**config.mk**
```make
export PLATFORM = asap7
export DESIGN_NAME = serial_adder_ctrl
export DESIGN_NICKNAME = d
export VERILOG_FILES = /design/src/rtl/serial_adder_ctrl_pkg.sv /design/src/rtl/serial_adder_ctrl_add_bit_cell.sv /design/src/rtl/serial_adder_ctrl.sv
export SDC_FILE = /design/constraint.sdc
export NUM_CORES = 1
export LEC_CHECK = 0
export ABC_AREA = 1
export BUFFER_PORTS_ARGS = -buffer_cell BUFx2_ASAP7_75t_R
export CORE_UTILIZATION = 53
export CORNER = WC
export CTS_BUF_LIST = BUFx4_ASAP7_75t_R BUFx8_ASAP7_75t_R
export CTS_CLUSTER_DIAMETER = 8
export DETAILED_ROUTE_END_ITERATION = 10
export GPL_ROUTABILITY_DRIVEN = 0
export PLACE_DENSITY = 0.79
export REMOVE_ABC_BUFFERS = 1
export SYNTH_ARGS = -nofsm -noshare
export SYNTH_HDL_FRONTEND = slang
export SYNTH_SLANG_ARGS = --single-unit
export TNS_END_PERCENT = 5
```
**constraint.sdc**
```tcl
# times in ps, capacitances in fF
create_clock -name clk -period 265 [get_ports clk]
set_input_delay 26.5 -clock clk [delete_from_list [all_inputs] [get_ports clk]]
set_output_delay 26.5 -clock clk [all_outputs]
set_load 2 [all_outputs]
```
**src/rtl/serial_adder_ctrl_pkg.sv**
```systemverilog
// Shared types and defaults for the bit-serial adder controller.
package serial_adder_ctrl_pkg;

    localparam int DEFAULT_WIDTH = 4;

    typedef enum logic [1:0] {
        IDLE = 2'd0,
        RUN  = 2'd1,
        DONE = 2'd2
    } state_t;

endpackage

```
**src/rtl/serial_adder_ctrl_add_bit_cell.sv**
```systemverilog
// One-bit full adder: the only arithmetic in the serial datapath.
module add_bit_cell (
    input  logic a,
    input  logic b,
    input  logic c_in,
    output logic s,
    output logic c_out
);

    assign s     = a ^ b ^ c_in;
    assign c_out = (a & b) | (c_in & (a ^ b));

endmodule

```
**src/rtl/serial_adder_ctrl.sv**
```systemverilog
// Bit-serial adder: captures operands on start, adds LSB first one bit per
// cycle, then presents a registered sum/carry with a one-cycle done pulse.
module serial_adder_ctrl
    import serial_adder_ctrl_pkg::*;
#(
    parameter int WIDTH = DEFAULT_WIDTH
) (
    input  logic             clk,
    input  logic             rst,
    input  logic             start,
    input  logic [WIDTH-1:0] a,
    input  logic [WIDTH-1:0] b,
    input  logic             c_in,
    output logic             busy,
    output logic             done,
    output logic [WIDTH-1:0] sum,
    output logic             c_out
);

    localparam int CNT_W = $clog2(WIDTH + 1);
    localparam logic [CNT_W-1:0] LAST_BIT = CNT_W'(WIDTH - 1);

    state_t           state;
    logic [WIDTH-1:0] a_sr;
    logic [WIDTH-1:0] b_sr;
    logic [WIDTH-1:0] res_sr;
    logic             carry;
    logic [CNT_W-1:0] cnt;

    logic             sum_bit;
    logic             carry_next;
    logic [WIDTH:0]   res_cat;
    logic [WIDTH-1:0] res_next;

    add_bit_cell u_cell (
        .a     (a_sr[0]),
        .b     (b_sr[0]),
        .c_in  (carry),
        .s     (sum_bit),
        .c_out (carry_next)
    );

    // New bit enters at the MSB so the first (LSB) result ends up at bit 0;
    // the concatenation keeps the slice legal when WIDTH is 1.
    assign res_cat  = {sum_bit, res_sr};
    assign res_next = res_cat[WIDTH:1];

    // NOTE: all state below uses non-blocking assignments so every register
    // samples pre-edge values regardless of statement order.
    always_ff @(posedge clk) begin
        if (rst) begin
            state  <= IDLE;
            busy   <= 1'b0;
            done   <= 1'b0;
            sum    <= '0;
            c_out  <= 1'b0;
            carry  <= 1'b0;
            cnt    <= '0;
            a_sr   <= '0;
            b_sr   <= '0;
            res_sr <= '0;
        end else begin
            unique case (state)
                IDLE, DONE: begin
                    done <= 1'b0;
                    if (start) begin
                        a_sr  <= a;
                        b_sr  <= b;
                        carry <= c_in;
                        cnt   <= '0;
                        state <= RUN;
                        busy  <= 1'b1;
                    end else begin
                        state <= IDLE;
                        busy  <= 1'b0;
                    end
                end
                RUN: begin
                    a_sr   <= a_sr >> 1;
                    b_sr   <= b_sr >> 1;
                    res_sr <= res_next;
                    carry  <= carry_next;
                    cnt    <= cnt + CNT_W'(1);
                    if (cnt == LAST_BIT) begin
                        state <= DONE;
                        busy  <= 1'b0;
                        done  <= 1'b1;
                        sum   <= res_next;
                        c_out <= carry_next;
                    end
                end
                default: begin
                    state <= IDLE;
                    busy  <= 1'b0;
                    done  <= 1'b0;
                end
            endcase
        end
    end

endmodule

```
==> results by group, run 1 <==
Floorplanning
  • # IOs: 19
  • Die W: 7.60 um
  • Starting Density: 55.4%
  • Die height: 7.60 um
  • Core Area: roughly 30 sq um
  • Rows: 20
  • Die ar.: a little under 60 sq um

Global routing
  • M3 Track Usage GR: 12.8%
  • All-Layer GR Usage: 6.10%
  • GR Overflow Total: 0
  • First-pass GRT wire length: about 460 um
  • GR Util M4: 2.42%
  • M2 Use GR: 12.4%
  • Most Used Layer, Global Route: M3
  • Number of global-route vias before repair: between 1,000 and 1,500
  • Largest net degree at the start of global routing: 17

Clock network
  • CTS tree: done
  • Root Driver: BUFx4
  • Clock Latency Late Sink: 78 ps
  • TritonCTS Sinks: 23
  • CTS Buf Count: 3
  • Clk slew on worst S/H paths: between 30 and 40 ps
  • Max H-tree Level: 1
  • Clk buf depth: 2

Min path
  • Hold Path End: a_sr[2]
  • Hold path depth: 4
  • HP Start: a[2]
  • Worst Hold Class: in2reg

Job
  • Max Cap Violations: 0

STA
  • Worst slew pin tran: 99.3 ps
  • Achievable Freq: 3.37 GHz
  • Final setup vio count: 20
  • Final setup TNS: -385 ps
  • Slew Viols, Final: 0
  • Post-layout worst setup margin: -31.4 ps
  • Fin crit share: 112%
  • Worst clock skew: 4.79 ps
  • Relative slew slack: 69.0%
  • Tmin final: 296 ps
  • Final hold viol count: 0
  • RSZ-0062 raised after global routing: true

Worst setup path
  • Slowest stage delay, CP: 108 ps
  • CP max stage cell: DFFHQNx1
  • CP Max Fanout: 4
  • Crit end category: primary output
  • Path depth of the worst reg2reg path: 5
  • CP Launch Type: flop
  • RR Endpoint: a_sr[0]
  • RR Startpoint: state[0]
  • Crit path DAT: about 270 ps
  • Worst-path cell chain: BUFx3 -> INVx2 -> BUFx6f
  • WP data required: 239 ps
  • FF-to-FF setup slack: -29 ps
  • Critical path type: reg2out

Outcome
  • Failing checks: setup timing
  • Status: finished with violations

Power and ir drop
  • Peak VDD IR: around 5.9 mV
  • Leakage Power: 248 nW
  • Cell Pwr Density: 8270 nW/um^2

Finish
  • Proportion of layout cells with a drive suffix above 1: 38.3%
  • Fin nets: about 180
  • Cell area after layout: 21.1 sq um
  • Layout area overhead: 26.7%
  • Number of diodes: 0

Drt
  • Vias/cell: 5.38
  • DR pass1 iterations: 2
  • Routed wire length: approximately 270 um
  • Final ANT Viol Nets: 0
  • Drt drc: 0
  • Initial DRC count: 45
  • Via count: 1,114
  • Wire per inst: roughly 1.3 um

Synth
  • Yosys top cell by area: DFFHQNx1
  • Xor-xnor portion of the synthesized cell area: 0%
  • Top FF cell, synth: DFFHQNx1
  • Post-synthesis average cell area: approximately 0.14 sq um
  • Most frequent cell after synthesis: INVx1
  • Area of the mapped netlist: 16.7 sq um
  • Yosys top cell area share: 40.3%
  • Mapped Cells: 120
  • Synthesis Warnings: 1
  • Simple-Gate Fraction of Synth Area: 18.8%
  • Largest family of logic cells by synthesized area: compound AO/OA/AOI/OAI gates
  • Async SR Flop Fraction: 0%
  • Adder and majority gate portion of the synthesized area: 1.23%
  • Synth area leaders: DFFHQNx1 (40%), AOI21x1 (11%), INVx1 (6.3%)
  • Compound-Gate Fraction of Synth Area: 26.7%
  • Post-synthesis register bit count: 23
  • Count of cell types in the netlist: 22
  • Post-synth top cells: INVx1 (24), DFFHQNx1 (23), AOI21x1 (16), NAND2x1 (10)
  • Post-synthesis sequential area ratio: 40.3%

Place
  • DPL Wire Length: 200 um
  • Port Buf Inserts: 18
  • Area of placed instances: 19.5 sq um
-- layout by cell type, fill, tap and decap left out --
cell,instances
AOI22x1,7
DFFHQNx1,23
AO21x1,4
INVx5,1
NAND3x1,6
AO22x2,2
AND3x1,3
NAND2x1,10
BUFx3,6
BUFx2,39
AND2x4,1
OA21x2,1
NOR3x1,1
OR3x1,1
BUFx4,3
NOR2x1,4
INVx2,6
NOR2x2,2
AOI21x1,16
OAI21x1,7
FAx1,1
BUFx6f,3
INVx1,20
-- power by group --
group	internal (mW)	total (mW)	switching [mW]	leakage [nW]
Clock	0.0169	0.0423	0.0254	5.66
Combinational	0.0181	0.0416	0.0233	181
Sequential	0.0871	0.0905	0.00332	60.8
Total	0.122	0.174	0.0521	248
-- worst max-delay path by stage --
stage / startpoint / to / slack, ps / depth (start not counted)
final: state[0] / busy / -31 / 3
after global routing: state[0] / busy / -40 / 3
after floorplan: state[0] / cnt[0] / -59 / 4
after detailed placement: state[0] / res_sr[1] / -24 / 4
after CTS: state[0] / busy / -29 / 3
after global placement: carry / sum[3] / -17 / 5
-- critical path, delay by kind of cell, from the launching register on --
| family | cells | cell delay, ps |
|---|---|---|
| flip-flops | 1 | 108 |
| buffers and inverters | 3 | 84 |
-- cell type report --
| class | instances | area (sq um) |
|---|---|---|
| clock buffers | 3 | 0.306 |
| clock inverters | 1 | 0.0583 |
| fillers | 146 | 8.94 |
| inverters | 26 | 1.27 |
| multi-input cells | 66 | 7.79 |
| flip-flops and latches | 23 | 6.71 |
| well taps | 40 | 1.17 |
| repair buffers | 48 | 3.81 |
-- per-layer routing --
layer	vias up	routed length, um
M6	0	0
M4	11	17
M7	-	0
M5	0	7
M3	40	140
M1	477	-
M2	586	108
-- logic make-up after synthesis --
| family | Yosys count |
|---|---|
| simple gates | 28 |
| buf+inv | 31 |
| fa+ha+maj | 1 |
| compound gates | 37 |
| flops | 23 |
-- stage by stage --
stage / power (mW) / setup WS, ps / hold WS, ps / util (%) / instances
after floorplan: 0.119 / -58.6 / 17.8 / - / 115
after global placement: 0.130 / -17.4 / 63.3 / 65.0 / 189
after global routing: 0.179 / -40.2 / 1.24 / 70.2 / 207
after CTS: 0.174 / -29.4 / 0.898 / 69.6 / 205
after detailed placement: 0.131 / -24.1 / 63.9 / 65.0 / 189
final: 0.174 / -31.4 / 2.43 / 70.2 / 207
-- what timing repair did --
action                                  4_1_cts  5_1_grt
endpoints found under the hold margin        10        2
pin swaps                                    10        4
endpoints found under the setup margin       18       24
hold buffers                                 10        2
gates resized for setup                       5        4
setup buffers                                 2        0
-- state kept, by name, indices dropped and copies added (netlist names) --
name / cells
b_sr: 4
cnt: 3
done: 1
res_sr: 3
c_out: 1
state: 2
a_sr: 4
sum: 4
carry: 1
No activity file was read; power rests on OpenSTA's default activity.
==> inputs of run 2 (changes only) <==
--- a/config.mk
+++ b/config.mk
@@ -15,6 +15,7 @@
 export GPL_ROUTABILITY_DRIVEN = 0
 export PLACE_DENSITY = 0.79
 export REMOVE_ABC_BUFFERS = 1
+export SETUP_SLACK_MARGIN = 30.0
 export SYNTH_ARGS = -nofsm -noshare
 export SYNTH_HDL_FRONTEND = slang
 export SYNTH_SLANG_ARGS = --single-unit
==> run 2 against run 1 <==
- the flow still finishes with violations (setup timing)
- clock power is essentially flat
- fmax hardly changed
- core utilization grew 1.3 points
- worst setup slack about the same
- clock skew about the same
- critical path depth unchanged
- sequential power hardly changed
- clock-buffer cell count is the same
- worst hold slack about the same
==> results by group, run 2 (same netlist as run 1, synthesis figures left out) <==
Outcome
  • Status: finished with violations
  • Failing checks: setup timing

Worst setup path
  • WP data required: roughly 240 ps
  • Crit end category: primary output
  • Worst-path cell chain: BUFx3 -> INVx2 -> BUFx6f
  • CP Max Fanout: 4
  • Critical path type: reg2out
  • Path depth of the worst reg2reg path: 5
  • Crit path DAT: 270 ps
  • Slowest stage delay, CP: around 110 ps
  • CP max stage cell: DFFHQNx1
  • CP Launch Type: flop

Power and ir drop
  • Cell Pwr Density: 8120 nW/um^2
  • Clock power share: 24.3%
  • Peak VDD IR: roughly 5.9 mV
  • Seq pwr share: 51.9%
  • Cell internal pwr: roughly 120 uW
  • Sw Pwr: 52.1 uW
  • Switching Fraction: 29.8%
  • Combinational group share of total power: a little under a quarter
  • Leakage Power: 272 nW

STA
  • Slew Viols, Final: 0
  • Final setup vio count: 20
  • Worst slew pin tran: around 100 ps
  • RSZ-0062 raised after global routing: true
  • Hold_ws: 2.43 ps
  • Relative slew slack: 68.9%
  • Worst clock skew: ~4.8 ps
  • Fin crit share: 112%
  • Achievable Freq: 3.37 GHz
  • Final hold viol count: 0
  • Tmin final: approximately 300 ps
  • Post-layout worst setup margin: -31.4 ps

Floorplanning
  • Die W: approximately 7.6 um
  • # IOs: 19
  • Core Area: 30.0 sq um
  • Die height: 7.60 um
  • Starting Density: about 55%
  • Rows: 20
  • Die ar.: 57.8 sq um

Finish
  • Fin nets: 181
  • Largest registers: a_sr x4, b_sr x4, sum x4
  • Filler cells: 143
  • Most common cell after layout, fill and taps aside: BUFx2
  • Most frequent cells in the layout: BUFx2 (33), DFFHQNx1 (23), INVx1 (16), AOI21x1 (16)
  • Layout area overhead: 29.0%
  • Proportion of layout cells with a drive suffix above 1: 40.7%
  • Fin util: 71.5%
  • Number of diodes: 0

Place
  • DPL Wire Length: ~200 um
  • Port Buf Inserts: 18

Drt
  • Drt drc: 0
  • Routed wire length: 274 um
  • Wire per inst: 1.32 um
  • Final ANT Viol Nets: 0
  • Via count: 1,119
  • Vias/cell: 5.41
  • DR pass1 iterations: 2
  • Initial DRC count: 45

Global routing
  • GR Overflow Total: 0
  • First-pass GRT wire length: ~460 um
  • All-Layer GR Usage: 6.14%
  • Number of global-route vias before repair: around 1,100
  • Largest net degree at the start of global routing: 17

Clock network
  • Root Driver: BUFx4
  • Clock Latency Late Sink: slightly below 80 ps
  • TritonCTS Sinks: 23
  • CTS tree: done
  • Clk slew on worst S/H paths: between 30 and 40 ps
  • Max H-tree Level: 1
  • Clk buf depth: 2
  • CTS Buf Count: 3

Min path
  • Hold path depth: 4
  • Worst Hold Class: in2reg

Job
  • Max Cap Violations: 0
[run 2: changes by cell type in the layout (fill, tap and decap cells not counted)]
cell | previous run | this run
BUFx2 | 39 | 33
BUFx6f | 3 | 7
INVx1 | 20 | 16
INVx2 | 6 | 10
BUFx3 | 6 | 8
[run 2: final timing paths]
path	to	slack, ps	start
worst max-delay path	busy	-31	state[0]
worst min-delay path	a_sr[2]	2	a[2]
worst max register to register	a_sr[0]	-29	state[0]
worst min register to register	res_sr[1]	82	res_sr[1]
[run 2: final cells by class]
cell class	instances	area [sq um]	share of cell area [%]
timing repair buffer	48	4.13	19.2
multi-input combinational	66	7.79	36.3
tap	40	1.17	5.43
clock inverter	1	0.0583	0.272
sequential	23	6.71	31.2
clock buffer	3	0.306	1.43
inverter	26	1.33	6.18
[run 2: critical path: cells and delay by family, from the launching register on]
family                 cells  cell delay [ps]
buffers and inverters      3               84
flip-flops                 1              108
[run 2: power groups by stage]
stage	combinational, mW	sequential, mW	clock (mW)
2_1_floorplan	0.0249	0.0937	0
6_report	0.0417	0.0905	0.0423
3_5_place_dp	0.0371	0.0937	0
4_1_cts	0.0411	0.0903	0.0424
5_1_grt	0.0434	0.0906	0.0454
3_3_place_gp	0.0364	0.0936	0
[run 2: per-layer routing]
metal  track usage [%]  vias up  wire length, um
M1                   -      477                -
M2                12.4      591              108
M3                13.0       40              141
M4                2.42       11               17
M5                2.11        0                6
M6                   0        0                0
M7                   0        -                0
[run 2: per-stage QoR]
| step | TNS, ps | power (mW) | worst slack, ps | cells | area (sq um) |
|---|---|---|---|---|---|
| global route | -578 | 0.179 | -40.2 | 207 | 21.5 |
| finish | -385 | 0.174 | -31.4 | 207 | 21.5 |
| detailed placement | -198 | 0.131 | -24.1 | 189 | 19.5 |
| floorplan | -861 | 0.119 | -58.6 | 115 | 15.7 |
| CTS | -382 | 0.174 | -29.4 | 205 | 21.2 |
| global placement | -143 | 0.130 | -17.4 | 189 | 19.5 |
[run 2: repair_timing]
| action | 4_1_cts | 5_1_grt |
|---|---|---|
| gates resized for setup | 17 | 6 |
| setup buffers | 2 | 0 |
| hold buffers | 10 | 2 |
| pin swaps | 10 | 4 |
| endpoints found under the hold margin | 10 | 2 |
| endpoints found under the setup margin | 30 | 30 |
==> inputs of run 3 (changes only) <==
--- a/config.mk
+++ b/config.mk
@@ -7,13 +7,13 @@
 export LEC_CHECK = 0
 export ABC_AREA = 1
 export BUFFER_PORTS_ARGS = -buffer_cell BUFx2_ASAP7_75t_R
-export CORE_UTILIZATION = 53
+export CORE_UTILIZATION = 35
 export CORNER = WC
 export CTS_BUF_LIST = BUFx4_ASAP7_75t_R BUFx8_ASAP7_75t_R
 export CTS_CLUSTER_DIAMETER = 8
 export DETAILED_ROUTE_END_ITERATION = 10
 export GPL_ROUTABILITY_DRIVEN = 0
-export PLACE_DENSITY = 0.79
+export PLACE_DENSITY = 0.57
 export REMOVE_ABC_BUFFERS = 1
 export SETUP_SLACK_MARGIN = 30.0
 export SYNTH_ARGS = -nofsm -noshare
==> run 3 against run 2 <==
- the run still ends with setup timing unresolved
- register-to-register slack improved by 8 ps
- wire length is 3.6% lower
- non-clock buffer count stayed put
- die area is 37% higher
- clock-buffer cell count up 1
- cell count rose by 4.8%
- power up 2.0%
- fmax is 3.2% higher
- clock skew decreased by 1.5 ps
- clock power increased by 7.1%
- critical path depth did not move
- critical path type unchanged
==> results by group, run 3 (same netlist as run 1, synthesis figures left out) <==
STA
  • Final setup vio count: 19
  • RSZ-0062 raised after global routing: true
  • Worst slew pin tran: 107 ps
  • Final hold viol count: 0
  • Relative slew slack: 66.5%
  • Fin crit share: 108%
  • Post-layout worst setup margin: -22.1 ps
  • Worst clock skew: 3.28 ps
  • Slew Viols, Final: 0
  • Achievable Freq: approximately 3.5 GHz
  • Final setup TNS: -282 ps
  • Hold_ws: roughly 3.9 ps
  • Tmin final: 287 ps

Power and ir drop
  • Leakage Power: 278 nW
  • Cell Pwr Density: 8120 nW/um^2
  • Peak VDD IR: 2.84 mV

Floorplanning
  • Die height: 8.90 um
  • Rows: 25
  • Core Area: between 40 and 50 sq um
  • # IOs: 19
  • Die ar.: 79.2 sq um
  • Die W: 8.90 um
  • Starting Density: 36.0%

Finish
  • Most frequent cells in the layout: BUFx2 (31), DFFHQNx1 (23), AOI21x1 (16)
  • Number of diodes: 0
  • Final cell count without fillers: 217
  • Cell area after layout: around 22 sq um
  • Fin util: a little under half
  • Most common cell after layout, fill and taps aside: BUFx2
  • Proportion of layout cells with a drive suffix above 1: 41.3%
  • Largest registers: a_sr x4, b_sr x4, sum x4
  • Fin nets: about 180
  • Filler cells: 254
  • Layout area overhead: 31.6%

Min path
  • Worst Hold Class: in2reg

Drt
  • Wire per inst: about 1.2 um
  • Via count: approximately 1,100
  • Routed wire length: 264 um
  • Initial DRC count: 11
  • Final ANT Viol Nets: 0
  • DR pass1 iterations: 3
  • Drt drc: 0
  • Vias/cell: 4.99

Clock network
  • CTS Buf Count: 3
  • Clk buf depth: 2
  • Max H-tree Level: 1
  • TritonCTS Sinks: 23
  • Root Driver: BUFx4
  • Clk slew on worst S/H paths: 37 ps
  • Clock Latency Late Sink: 75 ps
  • CTS tree: done

Job
  • Max Cap Violations: 0

Place
  • Port Buf Inserts: 18
  • DPL Wire Length: 204 um
  • Placed Cells: about 200
  • Area of placed instances: around 20 sq um

Global routing
  • Largest net degree at the start of global routing: 17
  • All-Layer GR Usage: around 4.5%
  • Number of global-route vias before repair: 1,103
  • First-pass GRT wire length: ~460 um
  • GR Overflow Total: 0

Outcome
  • Status: finished with violations
  • Failing checks: setup timing

Worst setup path
  • WP data required: roughly 240 ps
  • Critical path type: reg2out
  • Crit path DAT: 261 ps
  • CP Max Fanout: 4
  • Crit end category: primary output
  • CP Launch Type: flop
run 3: changes by cell type in the layout (fill, tap and decap cells not counted):
cell,delta
BUFx2,-2
BUFx4,+1
INVx1,-1
BUFx3,+1
BUFx6f,+1
run 3: what timing repair did:
action / CTS / global route
gates resized for setup: 17 / 8
setup buffers: 1 / 0
endpoints found under the hold margin: 10 / 1
hold buffers: 10 / 1
pin swaps: 14 / 4
cloned: 0 / 0
endpoints found under the setup margin: 30 / 30
run 3: final timing paths:
kind / start / end / slack [ps] / cells past startpoint
worst max-delay path: state[0] / busy / -22 / 3
worst min-delay path: b[3] / b_sr[3] / 4 / 3
worst max register to register: state[0] / a_sr[0] / -21 / 5
worst min register to register: res_sr[1] / res_sr[1] / 79 / 1
run 3: critical path: stages (launching register included):
cell	delay (ps)
DFFHQNx1	100
BUFx3	45
INVx2	16
BUFx6f	25
run 3: per-stage QoR:
stage	worst slack [ps]	total power [mW]
finish	-22.1	0.178
global route	-30.2	0.183
CTS	-22.8	0.179
detailed placement	-21.4	0.132
global placement	-17.4	0.132
floorplan	-58.6	0.119
run 3: cell type report:
cell class | instances | area [sq um] | area share, %
Multi-Input combinational cell | 66 | 7.79 | 35.5
Sequential cell | 23 | 6.71 | 30.6
Timing Repair Buffer | 48 | 4.21 | 19.2
Tap cell | 50 | 1.46 | 6.65
Inverter | 26 | 1.34 | 6.12
Clock buffer | 4 | 0.408 | 1.86
run 3: power breakdown:
group	switching, mW	total [mW]	internal [mW]
logic	0.0233	0.0423	0.0188
clock network	0.0240	0.0453	0.0213
registers	0.00312	0.0904	0.0872
total	0.0504	0.178	0.127
run 3: layer usage:
metal	GRT usage, %	wire length [um]
M7	0	0
M6	0	0
M5	0.886	4
M4	2.38	18
M3	9.59	130
M2	9.06	110
